==> src/rtl/fft_frame_packer.sv <==
// Packs a free-running sample stream into fixed-length complex AXI-Stream frames for the FFT input.
// Optional feature macro: FRAME_FLUSH_EN (adds the flush port and zero-padding of partial frames).
module fft_frame_packer #(
    parameter int IN_W       = 8,
    parameter int OUT_W      = 16,
    parameter int LOG2_NMAX  = 10,
    parameter int FIFO_DEPTH = 16
) (
    input  logic                 clk,
    input  logic                 rst,
`ifdef FRAME_FLUSH_EN
    input  logic                 flush,
`endif
    input  logic [3:0]           cfg_log2n,
    input  logic                 cfg_load,
    input  logic                 s_tvalid,
    input  logic [IN_W-1:0]      s_tdata,
    output logic                 m_tvalid,
    input  logic                 m_tready,
    output logic [2*OUT_W-1:0]   m_tdata,
    output logic                 m_tlast,
    output logic [15:0]          frame_cnt,
    output logic [15:0]          ovf_cnt,
    output logic                 ovf_pulse
);

    localparam int AW = $clog2(FIFO_DEPTH);
    localparam logic [AW:0] DEPTH_L = (AW+1)'(FIFO_DEPTH);
    localparam logic [3:0]  NMAX_L  = 4'(LOG2_NMAX);
    localparam logic [3:0]  NMIN_L  = 4'd3;

    // Each FIFO entry carries the sample plus its end-of-frame tag in the MSB.
    logic [IN_W:0]          mem [FIFO_DEPTH];
    logic [AW-1:0]          wr_ptr_reg, rd_ptr_reg;
    logic [AW:0]            count_reg;
    logic [LOG2_NMAX-1:0]   idx_reg;
    logic [3:0]             active_log2n_reg, pend_log2n_reg;
    logic                   pend_valid_reg;
    logic [15:0]            frame_cnt_reg, ovf_cnt_reg;
    logic                   ovf_pulse_reg;

    logic [3:0]             eff_log2n, cfg_clamped;
    logic [LOG2_NMAX-1:0]   last_idx;
    logic                   is_last, rd_fire, has_space, wr_en, drop;
    logic [IN_W-1:0]        wr_sample;
    logic [IN_W:0]          rd_word;
    logic [OUT_W-1:0]       re_ext;

    // A pending length takes over only while idx sits at a frame boundary.
    assign eff_log2n = (pend_valid_reg && idx_reg == '0) ? pend_log2n_reg : active_log2n_reg;

    generate
        for (genvar gi = 0; gi < LOG2_NMAX; gi++) begin : g_last_idx
            assign last_idx[gi] = (eff_log2n > 4'(gi));
        end
    endgenerate

    assign is_last     = (idx_reg == last_idx);
    assign cfg_clamped = (cfg_log2n < NMIN_L) ? NMIN_L :
                         (cfg_log2n > NMAX_L) ? NMAX_L : cfg_log2n;

    assign m_tvalid  = (count_reg != '0);
    assign rd_fire   = m_tvalid && m_tready;
    assign has_space = (count_reg < DEPTH_L) || rd_fire;

`ifdef FRAME_FLUSH_EN
    typedef enum logic {ST_IDLE, ST_PAD} state_t;
    state_t state_reg, state_next;

    always_ff @(posedge clk) begin
        if (rst) state_reg <= ST_IDLE;
        else     state_reg <= state_next;
    end

    always_comb begin
        state_next = state_reg;
        wr_en      = 1'b0;
        drop       = 1'b0;
        wr_sample  = s_tdata;
        case (state_reg)
            ST_IDLE: begin
                wr_en = s_tvalid && has_space;
                drop  = s_tvalid && !has_space;
                if (flush && idx_reg != '0) state_next = ST_PAD;
            end
            ST_PAD: begin
                // Source samples are lost while padding; each counts as overflow.
                drop      = s_tvalid;
                wr_sample = '0;
                if (idx_reg == '0) begin
                    state_next = ST_IDLE;
                end else begin
                    wr_en = has_space;
                    if (has_space && is_last) state_next = ST_IDLE;
                end
            end
            default: state_next = ST_IDLE;
        endcase
    end
`else
    always_comb begin
        wr_en     = s_tvalid && has_space;
        drop      = s_tvalid && !has_space;
        wr_sample = s_tdata;
    end
`endif

    // Shallow FIFO: asynchronous read gives first-word-fall-through with no extra latency.
    always_ff @(posedge clk) begin
        if (wr_en) mem[wr_ptr_reg] <= {is_last, wr_sample};
    end

    assign rd_word = mem[rd_ptr_reg];

    always_ff @(posedge clk) begin
        if (rst) begin
            wr_ptr_reg       <= '0;
            rd_ptr_reg       <= '0;
            count_reg        <= '0;
            idx_reg          <= '0;
            active_log2n_reg <= NMAX_L;
            pend_log2n_reg   <= NMAX_L;
            pend_valid_reg   <= 1'b0;
            frame_cnt_reg    <= '0;
            ovf_cnt_reg      <= '0;
            ovf_pulse_reg    <= 1'b0;
        end else begin
            if (wr_en) begin
                wr_ptr_reg <= wr_ptr_reg + AW'(1);
                idx_reg    <= is_last ? '0 : idx_reg + LOG2_NMAX'(1);
            end
            if (rd_fire) rd_ptr_reg <= rd_ptr_reg + AW'(1);

            case ({wr_en, rd_fire})
                2'b10:   count_reg <= count_reg + (AW+1)'(1);
                2'b01:   count_reg <= count_reg - (AW+1)'(1);
                default: count_reg <= count_reg;
            endcase

            active_log2n_reg <= eff_log2n;
            if (cfg_load) begin
                pend_log2n_reg <= cfg_clamped;
                pend_valid_reg <= 1'b1;
            end else if (idx_reg == '0) begin
                pend_valid_reg <= 1'b0;
            end

            if (rd_fire && rd_word[IN_W]) frame_cnt_reg <= frame_cnt_reg + 16'd1;

            ovf_pulse_reg <= drop;
            if (drop && ovf_cnt_reg != 16'hFFFF) ovf_cnt_reg <= ovf_cnt_reg + 16'd1;
        end
    end

    generate
        for (genvar gi = 0; gi < OUT_W; gi++) begin : g_sext
            if (gi < IN_W) begin : g_bit
                assign re_ext[gi] = rd_word[gi];
            end else begin : g_sign
                assign re_ext[gi] = rd_word[IN_W-1];
            end
        end
    endgenerate

    assign m_tdata   = m_tvalid ? {{OUT_W{1'b0}}, re_ext} : '0;
    assign m_tlast   = m_tvalid && rd_word[IN_W];
    assign frame_cnt = frame_cnt_reg;
    assign ovf_cnt   = ovf_cnt_reg;
    assign ovf_pulse = ovf_pulse_reg;

endmodule

==> config.mk <==
export PLATFORM = ihp-sg13g2
export DESIGN_NAME = fft_frame_packer
export DESIGN_NICKNAME = d
export VERILOG_FILES = /design/src/rtl/fft_frame_packer.sv
export SDC_FILE = /design/constraint.sdc
export NUM_CORES = 1
export LEC_CHECK = 0
export BUFFER_PORTS_ARGS = -buffer_cell sg13g2_buf_2
export CORE_MARGIN = 22
export CORE_UTILIZATION = 42
export DETAILED_ROUTE_END_ITERATION = 6
export GPL_TIMING_DRIVEN = 0
export PLACE_DENSITY = 0.67
export SLEW_MARGIN = 20
export SYNTH_ARGS = -nofsm -noshare
export SYNTH_HDL_FRONTEND = slang
export SYNTH_SLANG_ARGS = --single-unit
export TNS_END_PERCENT = 100
==> constraint.sdc <==
create_clock -name clk -period 2 [get_ports clk]
set_input_delay 0 -clock clk [delete_from_list [all_inputs] [get_ports clk]]
set_output_delay 0 -clock clk [all_outputs]
set_load 0.05 [all_outputs]
==> Yosys cells after proc, flatten, opt, wreduce, memory -nomap -nowiden <==
Memories as Yosys holds them, arrays and structs flattened. A register that Yosys moved wholly into a read port is not among the register bits.
Cells that the tools add are included.
{ "word_totals": {"reg_bits": 65, "mem_bits_rw": 144, "in_bits": 17, "output_inout_bits": 67, "wordCells": 60, "mem_count": 1} }
{ "classes": {"addsub": 7, "order_cmp": 13, "n_eq_ne": 4, "muxes": 12, "reduce_logical": 13} }
{ "mem_list": {"columns": ["memory", "depth", "width", "rd", "rd_ports_with_merged_regs", "write_ports", "line", "text"], "rows": [
  ["mem", 16, 9, 1, 1, 1, "33", "logic [IN_W:0] mem [FIFO_DEPTH];"]
]} }
{ "ops": {"columns": ["operator", "count"], "rows": [
  ["adder 16 x 1 -> 16 bit, second input constant", 2],
  ["2-to-1 mux 4 bit", 5],
  ["> comparator 4 x 3 -> 1 bit, second input constant", 4],
  ["2-to-1 mux 16 bit", 1],
  ["!= test 16 bit, second input constant", 1],
  ["> comparator 4 bit, second input constant", 3],
  ["adder 10 x 1 -> 10 bit, second input constant", 1],
  ["== test 10 bit", 1],
  ["logical NOT 10 bit", 1],
  ["2-to-1 mux 10 bit", 1],
  ["one-hot mux 5 bit (2 select lines)", 1],
  ["adder 4 x 1 -> 4 bit, second input constant", 2],
  ["> comparator 4 x 1 -> 1 bit, second input constant", 2],
  ["> comparator 4 x 2 -> 1 bit, second input constant", 2],
  ["logical AND 1 bit", 7],
  ["adder 5 x 1 -> 5 bit, second input constant", 1],
  ["< comparator 5 bit, second input constant", 1],
  ["nonzero test 5 bit", 1],
  ["subtractor 5 x 1 -> 5 bit, second input constant", 1],
  ["< comparator 4 x 2 -> 1 bit, second input constant", 1],
  ["2-to-1 mux 1 bit", 4],
  ["nonzero test 2 bit", 2],
  ["== test 2 x 1 -> 1 bit, second input constant", 1],
  ["== test 2 bit, second input constant", 1],
  ["2 further kinds", 2]
]} }

==> Longest topological paths before layout <==
Gate-level depths: netlist of the first run.
{ "depth": {"ltp_word": 6, "depth_mapped": 13, "ltp_nobuf": 8} }

==> Least setup slack after synthesis of the first run <==
Ideal clock, no wire load.
{ "synth_timing": {"path_kind": "flip-flop to output port", "from": "reg with a tool-made name", "to": "out m_tdata[10]", "t_arrival_ps": 1738, "t_required_ps": 2000, "path_slack_ps": 262, "stages_incl_launch_ff": 8, "n_path_buf": 3, "cell_sequence": "dfrbpq_1 buf_1 buf_1 mux4_1 mux2_1 a21oi_1 nor2_1 buf_1"} }
{ "synth_rtl": {"columns": ["element", "line", "text"], "rows": [
  ["end, declared", "20", "output logic [2*OUT_W-1:0] m_tdata,"]
]} }

==> Worst setup path after layout of the first run <==
{ "layout_timing": {"from": "reg idx_reg[6]", "to": "mem mem[12][8] (netlist bit)"} }
{ "layout_between": {"elab_chain_cells": 5, "elab_cells_between_ends": 14, "cone_classes": "10 x order compare; 1 x eq/ne; 1 x mux; 2 x reduce/logical"} }
{ "layout_rtl": {"columns": ["element", "line", "text"], "rows": [
  ["start, declared", "36", "logic [LOG2_NMAX-1:0] idx_reg;"],
  ["start signal, assigned", "130", "idx_reg <= is_last ? '0 : idx_reg + LOG2_NMAX'(1);"],
  ["logical NOT 10 bit", "50", "assign eff_log2n = (pend_valid_reg && idx_reg == '0) ? pend_log2n_reg : active_log2n_reg;"],
  ["logical AND 1 bit", "50", null],
  ["2-to-1 mux 4 bit", "50", null],
  ["> comparator 4 x 1 -> 1 bit, or another cell as far along", "54", "assign last_idx[gi] = (eff_log2n > 4'(gi));"],
  ["== test 10 bit *", "58", "assign is_last = (idx_reg == last_idx);"],
  ["end, declared", "33", null]
]} }
Every way passes the cells marked *; elsewhere a longest branch is shown, timed or not.

==> results of run 1 <==
-- cells in the mapped netlist, drive strengths merged --
library cell	n
nand3b	9
a21oi	25
tiehi	1
nand2	52
mux2	141
inv	27
mux4	42
nor4	7
and4	7
a221oi	5
dfrbpq	213
nand4	7
nor2	75
or2	7
a22oi	12
xor2	25
nor3	19
nand2b	30
nor2b	14
or3	3
o21ai	31
and3	5
and2	14
buf	113
nand3	17
tielo	1
xnor2	18
-- metrics by stage --
step	power [mW]	worst slack, ns
5_1_grt	12.1	0.000781
3_5_place_dp	8.32	-0.168
4_1_cts	11.8	0.00661
6_report	11.8	0.122
2_1_floorplan	7.77	0.262
3_3_place_gp	8.25	0.198
-- layout make-up --
type / count / share of cell area, %
Inverter: 27 / 0.627
Tie cell: 229 / 7.00
Sequential cell: 213 / 44.0
Timing Repair Buffer: 129 / 5.35
Multi-Input combinational cell: 565 / 33.0
Clock buffer: 34 / 5.95
Buffer: 113 / 4.06
-- worst max-delay path, delay by kind of cell, from the launching register on --
family,cells,cell delay [ns]
buffers and inverters,9,0.86
and+or+nand+nor,3,0.32
AOI/OAI and AO/OA,3,0.25
DFF,1,0.16
muxes,1,0.14
-- cells by family after synthesis --
kind of cell / count (synthesis) / synth area share, %
simple gates: 266 / 12.1
other cells: 2 / 0.0748
mux: 183 / 21.4
compound gates: 73 / 3.66
flops: 213 / 53.8
buf+inv: 140 / 5.73
xor+xnor: 43 / 3.22
-- worst paths after layout --
path / end / cells past startpoint
worst max-delay path: mem[12][8] / 16
worst min-delay path: count_reg[4] / 4
worst max register to register: mem[12][8] / 16
worst min register to register: mem[1][8] / 2
-- cell usage in the layout (no fill, tap or decap), types with 25 or more instances in the layout --
master    instances
dfrbpq_1        213
tiehi           213
mux2_1          141
buf_1           131
buf_2            77
nor2_1           75
nand2_1          52
mux4_1           42
o21ai_1          31
nand2b_1         29
buf_16           29
inv_1            26
a21oi_1          25
xor2_1           25
-- metal layers --
metal | vias up | GRT usage [%] | routed length [um]
Metal1 | 3920 | - | -
Metal2 | 3143 | 18.0 | 19800
Metal5 | - | 0 | 0
Metal3 | 95 | 12.1 | 16500
Metal4 | 0 | 0 | 487
-- power by group --
group	internal, mW	total (mW)	switching, mW
clock	2.24	3.46	1.22
sequential	6.23	6.35	0.117
combinational	0.829	1.94	1.11
-- repair_timing --
action,4_1_cts,5_1_grt
endpoints found under the setup margin,36,34
setup buffers,2,4
hold buffers,18,0
endpoints found under the hold margin,55,0
resized for setup,13,10
pin swaps,3,3
==> impl_metrics.csv, run 1 <==
group,metric,value,unit
routing,drc,0,
yosys,synth_top_area_share,53.8,%
sta,skew,0.0126,ns
sta,rsz0062_at_grt,"no",
setup_path,slowest_stage,"dfrbpq_1",
sta,relSlewSlack,81.8,%
yosys,synth.distinct_cells,36,
yosys,synth_cells,920,
setup_path,crit_fanout,8,
cells_and_area,n_antenna_cell,0,
cells_and_area,regArea,10400,um^2
routing,wl_per_cell,28.1,um
yosys,syn_area,19400,um^2
pwr,ir_worst_vdd,14400,uV
setup_path,crit_top_cell,"buf_4",
clock_network,cts-buffers-inserted,32,
cells_and_area,area_delta_synth_final,22.3,%
setup_path,reg2reg_setup_slack,0.12,ns
floorplan,coreArea,45400,um^2
routing,vias,7158,
clock_network,clk_pin_slew,0.03,ns
min_path,min_from,"m_tready",
floorplan,row_count,56,
setup_path,start_kind,"flip-flop",
yosys,ys_seq_elements,213,
cells_and_area,multi_input_area,7840,um^2
yosys,ys_warn_count,1,
sta,report.final.setup_viol,0,
yosys,synth_largest_area_cell,"dfrbpq_1",
setup_path,r2r_start,"idx_reg[6]",
floorplan,io_pins,84,
global_routing,grt_pass1_wl,55800,um
setup_path,cp.required,2.17,ns
sta,hold_viol_final,0,
cells_and_area,largest_reg_flops,144,
routing,viasPerCell,5.46,
floorplan,taps,0,
global_routing,grt_pass1_vias,7670,
floorplan,initial_core_util,42.7,%
pwr,power_density,495,nW/um^2
global_routing,antenna_found_initial,0,
place,dpl_cell_area,21900,um^2
place,placedCellCount,1252,
setup_path,worstPathArrival,2.05,ns
place,gp_congestion,0.483,
routing,drt_iter0_markers,241,
clock_network,htree_levels,2,
setup_path,path_class,"reg2reg",
floorplan,chipWidth,259,um
sta,hold_ws,0.0621,ns
clock_network,cts_tree,"built",
setup_path,crit_chain,"buf_2 > buf_2 > nor3_2 > nand4_1 > buf_4 > buf_4 > buf_4 > mux2_1 > o21ai_1 > a221oi_1 > buf_2 > nand2b_2 > buf_8 > buf_16 > buf_4 > o21ai_1",
cells_and_area,n_fill_cell,2483,
sta,period_needed,1.88,ns
outcome,run_status,"finished clean",
global_routing,grt_max_degree,9,
place,io_buffers,55,
clock_network,clk_latency,0.31,ns
clock_network,cts_root_buf,"buf_8",
clock_network,cts_buffer_depth,3,
run,cap_violations,0,
sta,fin_setup_tns,0,ns
pwr,leakage,1490,nW
setup_path,startpoint,"idx_reg[6]",
sta,worstMarginPinSlew,0.456,ns
yosys,synth.avg_cell_area,21.1,um^2
sta,max_freq,533,MHz
setup_path,end_kind,"flip-flop",
place,hpwl,27300,um
floorplan,die_y,259,um
sta,post-route-period-util,93.9,%
global_routing,grt-ovfl-total,0,
cells_and_area,final_area,23700,um^2
setup_path,cpPeakStageDelay,0.16,ns
cells_and_area,stdcell_count,1310,
yosys,ys_seq_area_share,53.8,%
yosys,synthTopCellsByArea,"dfrbpq_1 (54%), mux2_1 (13%), mux4_1 (8.3%)",
cells_and_area,nNetsFinal,1327,
routing,drt_pass1_iterations,4,
cells_and_area,fin_util,52.2,%
cells_and_area,drive_gt1_share,10.2,%
routing,drt-total-wl,36900,um
global_routing,grt_usage,7.36,%
sta,fanout_violations,0,
clock_network,cts.sinks,213,
sta,maxSlewViolCount,0,
floorplan,dieArea,67000,um^2
routing,ant_nets,0,
min_path,hold_class,"in2reg",
Note: power is estimated with default switching activity, not from simulation.
==> inputs of run 2 (changes only) <==
- ABC_AREA: unset -> 1
- CORE_ASPECT_RATIO: unset -> 0.75
==> run 2 against run 1 <==
- cell count rose by 30%
- non-clock buffer count rose by 24
- synthesized area down 0.11%
- power is 6.3% higher
- clock power rose by 1%
- first-iteration DRC count grew 92%
- global-route usage rose by 1.4 points
- clock skew shrank 0.0056 ns
- wire length rose by 23%
- register-to-register slack worse by 0.03 ns
- synthesized cell count is 38% higher
- final area grew 3.4%
- critical path type unchanged
- critical endpoint is now mem[6][8]
- largest power group unchanged
- highest routed layer is now Metal5
==> impl_metrics.csv, run 2 <==
group,metric,value,unit
outcome,run_status,"finished clean",
sta,maxSlewViolCount,0,
place,gp_congestion,0.479,
routing,viasPerCell,5.59,
setup_path,cp.required,2.18,ns
pwr,leakage,1470,nW
setup_path,r2r_start,"idx_reg[5]",
global_routing,grt_pass1_wl,67500,um
place,dp_slack,-0.392,ns
floorplan,die_y,230,um
run,cap_violations,0,
clock_network,cts_root_buf,"buf_8",
global_routing,antenna_found_initial,0,
routing,drt_iter0_markers,463,
setup_path,r2r-end,"mem[6][8]",
floorplan,chipWidth,292,um
cells_and_area,final_cell_mix,"tiehi (213), dfrbpq_1 (207), o21ai_1 (189), nand2_1 (176), buf_1 (128)",
global_routing,grt_usage,8.75,%
global_routing,grt_pass1_vias,9502,
routing,vias,9511,
routing,wl_per_cell,26.7,um
sta,hold_viol_final,0,
clock_network,clk_latency,0.31,ns
yosys,ys_warn_count,1,
cells_and_area,drive_gt1_share,13.2,%
cells_and_area,layout_commonest_cell,"tiehi",
place,hpwl,35200,um
yosys,synth.most_common_cell,"dfrbpq_1",
yosys,ys_seq_elements,213,
routing,drt_pass1_iterations,5,
pwr,ir_worst_vdd,10900,uV
yosys,syn_area,19400,um^2
sta,period_needed,1.90,ns
sta,report.final.setup_viol,0,
routing,ant_nets,0,
global_routing,grt_max_degree,9,
routing,drc,0,
place,dpl_cell_area,22100,um^2
yosys,synth.avg_cell_area,15.2,um^2
setup_path,worstPathArrival,2.09,ns
sta,fanout_violations,0,
clock_network,clk_pin_slew,0.03,ns
yosys,synth_commonest_cells,"dfrbpq_1 (213), o21ai_1 (189), nand2_1 (178)",
sta,post-route-period-util,95.2,%
clock_network,cts_buffer_depth,3,
yosys,synth_largest_area_cell,"dfrbpq_1",
setup_path,path_class,"reg2reg",
cells_and_area,stdcell_count,1700,
cells_and_area,final_area,24500,um^2
yosys,synth_cells,1271,
min_path,whs_path_depth,4,
yosys,synthTopCellsByArea,"dfrbpq_1 (54%), o21ai_1 (8.9%), nand2_1 (6.7%)",
place,placedCellCount,1635,
setup_path,start_kind,"flip-flop",
setup_path,reg2reg_setup_slack,0.1,ns
global_routing,grt-ovfl-total,0,
pwr,p_total,12.5,mW
cells_and_area,largest_reg_flops,144,
floorplan,dieArea,67200,um^2
setup_path,end_kind,"flip-flop",
pwr,power_density,509,nW/um^2
yosys,synth.distinct_cells,38,
yosys,synth_ff_type,"dfrbpq_1",
setup_path,endpoint,"mem[6][8]",
floorplan,taps,0,
clock_network,cts_tree,"built",
setup_path,r2r_cells,19,
yosys,ys_seq_area_share,53.9,%
clock_network,cts.sinks,213,
min_path,hold_class,"in2reg",
sta,worstMarginPinSlew,0.365,ns
sta,max_freq,525,MHz
yosys,synth_top_area_share,53.9,%
floorplan,io_pins,84,
floorplan,row_count,49,
cells_and_area,nNetsFinal,1717,
routing,drt-total-wl,45400,um
floorplan,initial_core_util,42.2,%
sta,skew,0.00692,ns
clock_network,cts-buffers-inserted,32,
setup_path,crit_fanout,8,
sta,timing.final.ws_setup,0.0962,ns
clock_network,htree_levels,2,
sta,relSlewSlack,85.4,%
place,io_buffers,66,
cells_and_area,n_antenna_cell,0,
floorplan,coreArea,45900,um^2
cells_and_area,area_delta_synth_final,26.7,%
setup_path,startpoint,"idx_reg[5]",
run 2: layout make-up:
class | instances | area [um^2]
buffer | 96 | 942
tie | 229 | 1660
timing repair buffer | 170 | 1930
multi-input combinational | 827 | 7400
clock buffer | 34 | 1410
inverter | 131 | 744
fill | 2591 | 21300
sequential | 213 | 10400
run 2: how the worst min path moves through the flow:
stage | startpoint | endpoint | slack [ns]
6_report | m_tready | ovf_pulse | 0.04
3_3_place_gp | s_tdata[5] | mem[3][5] | 0.19
5_1_grt | m_tready | ovf_pulse | 0.04
3_5_place_dp | rst | idx_reg[9] | 0.16
2_1_floorplan | s_tdata[0] | mem[15][0] | 0.1
4_1_cts | cfg_log2n[3] | pend_log2n_reg[1] | 0.02
run 2: where the power goes:
group	total [mW]	internal, mW	switching (mW)
sequential	6.55	6.38	0.174
clock	3.50	2.24	1.26
combinational	2.45	0.910	1.54
run 2: kinds of logic after synthesis:
family	count (synthesis)	share of synthesized area, %
other cells	2	0.0749
compound gates	356	17.5
buf+inv	229	8.08
flops	213	53.9
simple gates	454	19.2
xor+xnor	17	1.27
run 2: metrics by stage:
stage / util, % / setup TNS [ns] / hold WS (ns)
2_1_floorplan: - / 0 / 0.0994
3_3_place_gp: 47.1 / 0 / 0.190
3_5_place_dp: 48.3 / -8.09 / 0.160
5_1_grt: 53.5 / -0.183 / 0.0365
4_1_cts: 52.4 / 0 / 0.0161
6_report: 53.5 / 0 / 0.0430
run 2: routing by layer:
metal	global-route usage, %	wire (um)
Metal2	19.3	21200
Metal3	16.0	22600
Metal4	0.0459	1540
Metal5	0	79
run 2: worst max-delay path, stage by stage (launching register included):
cell	delay, ns
dfrbpq_1	0.21
nand2b_1	0.11
nor2_2	0.12
buf_8	0.11
nand3_1	0.09
buf_4	0.10
buf_4	0.09
nand2b_1	0.05
nand2_2	0.08
nand2_2	0.06
nand2_1	0.08
nand3_1	0.07
nand2_2	0.06
nor2_2	0.05
nand2_2	0.06
or2_1	0.13
buf_8	0.09
buf_16	0.07
buf_8	0.09
a21oi_2	0.06
run 2: timing repair:
action / CTS / global route
endpoints found under the hold margin: 17 / 0
pin swaps: 4 / 25
setup buffers: 3 / 16
hold buffers: 14 / 0
gates resized for setup: 59 / 69
endpoints found under the setup margin: 54 / 62
==> inputs of run 3 (changes only) <==
- CORE_UTILIZATION: 42 -> 60
- GPL_TIMING_DRIVEN: 0 -> unset
- PLACE_DENSITY: 0.67 -> 0.88
- SKIP_CTS_REPAIR_TIMING: unset -> 1
==> run 3 against run 2 <==
- fmax decreased by 1.7%
- critical endpoint is now mem[1][8]
- final area fell by 4.8%
- via count up 1.9%
- utilization rose by 21 points
- flip-flop and latch count did not move
- clock skew is essentially flat
- first-iteration DRC count up 46%
- largest cell class unchanged
- clock-buffer cell count unchanged
- worst setup slack got worse by 0.032 ns
==> impl_metrics.csv, run 3 (synthesis results as in run 2) <==
group,metric,value,unit
outcome,run_status,"finished clean",
cells_and_area,n_fill_cell,1359,
sta,period_needed,1.94,ns
sta,skew,0.00729,ns
routing,metal4WireLength,2780,um
place,gp_congestion,0.477,
setup_path,crit_fanout,8,
global_routing,grt_pass1_wl,61000,um
pwr,leakage,643,nW
clock_network,cts_buffer_depth,3,
place,dp_slack,0.146,ns
cells_and_area,nNetsFinal,1647,
routing,ant_nets,0,
routing,metal2Wirelength,21400,um
cells_and_area,drive_gt1_share,10.2,%
clock_network,cts-buffers-inserted,32,
global_routing,grt_pass1_vias,9122,
setup_path,startpoint,"idx_reg[9]",
cells_and_area,area_delta_synth_final,20.6,%
setup_path,end_kind,"flip-flop",
clock_network,clk_latency,0.30,ns
place,hpwl,29400,um
cells_and_area,stdcell_count,1630,
routing,wl_per_cell,25.2,um
cells_and_area,layout_commonest_cell,"tiehi",
sta,report.final.setup_viol,0,
floorplan,die_y,200,um
clock_network,clk_pin_slew,0.03,ns
setup_path,cp.required,2.17,ns
routing,top_layer_used,"Metal5",
setup_path,start_kind,"flip-flop",
sta,max_freq,517,MHz
sta,fanout_violations,0,
sta,hold_viol_final,0,
cells_and_area,n_antenna_cell,0,
clock_network,cts_tree,"built",
cells_and_area,final_cell_mix,"tiehi (213), dfrbpq_1 (212), o21ai_1 (189), nand2_1 (178), a21oi_1 (129)",
floorplan,dieArea,50200,um^2
routing,drt-total-wl,41100,um
floorplan,row_count,40,
sta,maxSlewViolCount,0,
clock_network,htree_levels,2,
place,placedCellCount,1581,
routing,vias,9694,
setup_path,r2r_start,"idx_reg[9]",
routing,drt_pass1_iterations,5,
cells_and_area,fin_util,74.5,%
global_routing,antenna_found_initial,0,
setup_path,path_class,"reg2reg",
routing,metal3_length,16900,um
min_path,hold_class,"in2reg",
sta,worstMarginPinSlew,0.493,ns
clock_network,cts.sinks,213,
routing,drt_iter0_markers,678,
place,io_buffers,67,
routing,drc,0,
sta,timing.final.ws_setup,0.0643,ns
cells_and_area,largest_reg_flops,144,
global_routing,grt_max_degree,9,
min_path,min_from,"s_tdata[4]",
clock_network,cts_root_buf,"buf_8",
floorplan,coreArea,31400,um^2
run,cap_violations,0,
routing,viasPerCell,5.95,
sta,relSlewSlack,80.3,%
floorplan,chipWidth,251,um
floorplan,io_pins,84,
sta,rsz0062_at_grt,"yes",
setup_path,worstPathArrival,2.10,ns
sta,post-route-period-util,96.8,%
global_routing,grt_usage,10.2,%
floorplan,taps,0,
pwr,ir_worst_vdd,6950,uV
floorplan,initial_core_util,61.8,%
pwr,power_density,515,nW/um^2
global_routing,grt-ovfl-total,0,
## run 3: cell types whose count changed in the layout (fill, tap and decap cells not counted), moves of 3 or more
cell / before / now
and2_2: 3 / 0
buf_4: 14 / 3
dfrbpq_2: 6 / 1
buf_8: 39 / 7
a21oi_2: 16 / 13
and2_1: 7 / 10
a21oi_1: 126 / 129
dfrbpq_1: 207 / 212
buf_1: 128 / 101
## run 3: final cells by class
cell class                      instances  area (um^2)  share of cell area, %
Timing Repair Buffer                  196         1730                   7.43
Inverter                              131          742                   3.18
Multi-Input combinational cell        827         7370                   31.6
Clock buffer                           34         1410                   6.04
Sequential cell                       213        10400                   44.7
Tie cell                              229         1660                   7.12
## run 3: where the power goes
part / internal (mW) / total [mW] / switching, mW
clock network: 2.24 / 3.47 / 1.23
registers: 6.38 / 6.56 / 0.188
logic: 0.611 / 2.00 / 1.38
total: 9.23 / 12.0 / 2.80
## run 3: worst paths after layout
path | end | slack (ns) | depth (start not counted)
worst min register to register | flip-flop | 0.29 | 1
worst max-delay path | mem[1][8] | 0.06 | 13
worst min-delay path | mem[14][4] | 0.04 | 3
worst max register to register | mem[1][8] | 0.06 | 13
## run 3: routing by layer
layer / vias to the layer above / global-route usage (%)
Metal5: - / 0
Metal4: 10 / 0.229
Metal3: 465 / 15.6
Metal2: 4409 / 26.2
Metal1: 4810 / -
## run 3: through the flow
step	area, um^2	hold slack [ns]	power (mW)	TNS (ns)
finish	23400	0.0363	12.0	0
global route	23400	0.0285	12.4	-0.662
CTS	23100	-0.132	11.9	-0.232
detailed placement	21700	0.185	8.49	0
global placement	21700	0.183	8.40	0
floorplan	21000	0.0994	7.94	0
## run 3: critical path, cell delays in order (launching register included)
cell      delay (ns)
dfrbpq_1        0.22
nor2_1          0.08
nand2_1         0.08
nor2b_2         0.08
buf_1           0.17
nand4_1         0.15
nand2_2         0.14
buf_1           0.15
a21oi_1         0.09
a21oi_1         0.08
nand3_1         0.16
or2_1           0.18
buf_2           0.15
a21oi_1         0.09
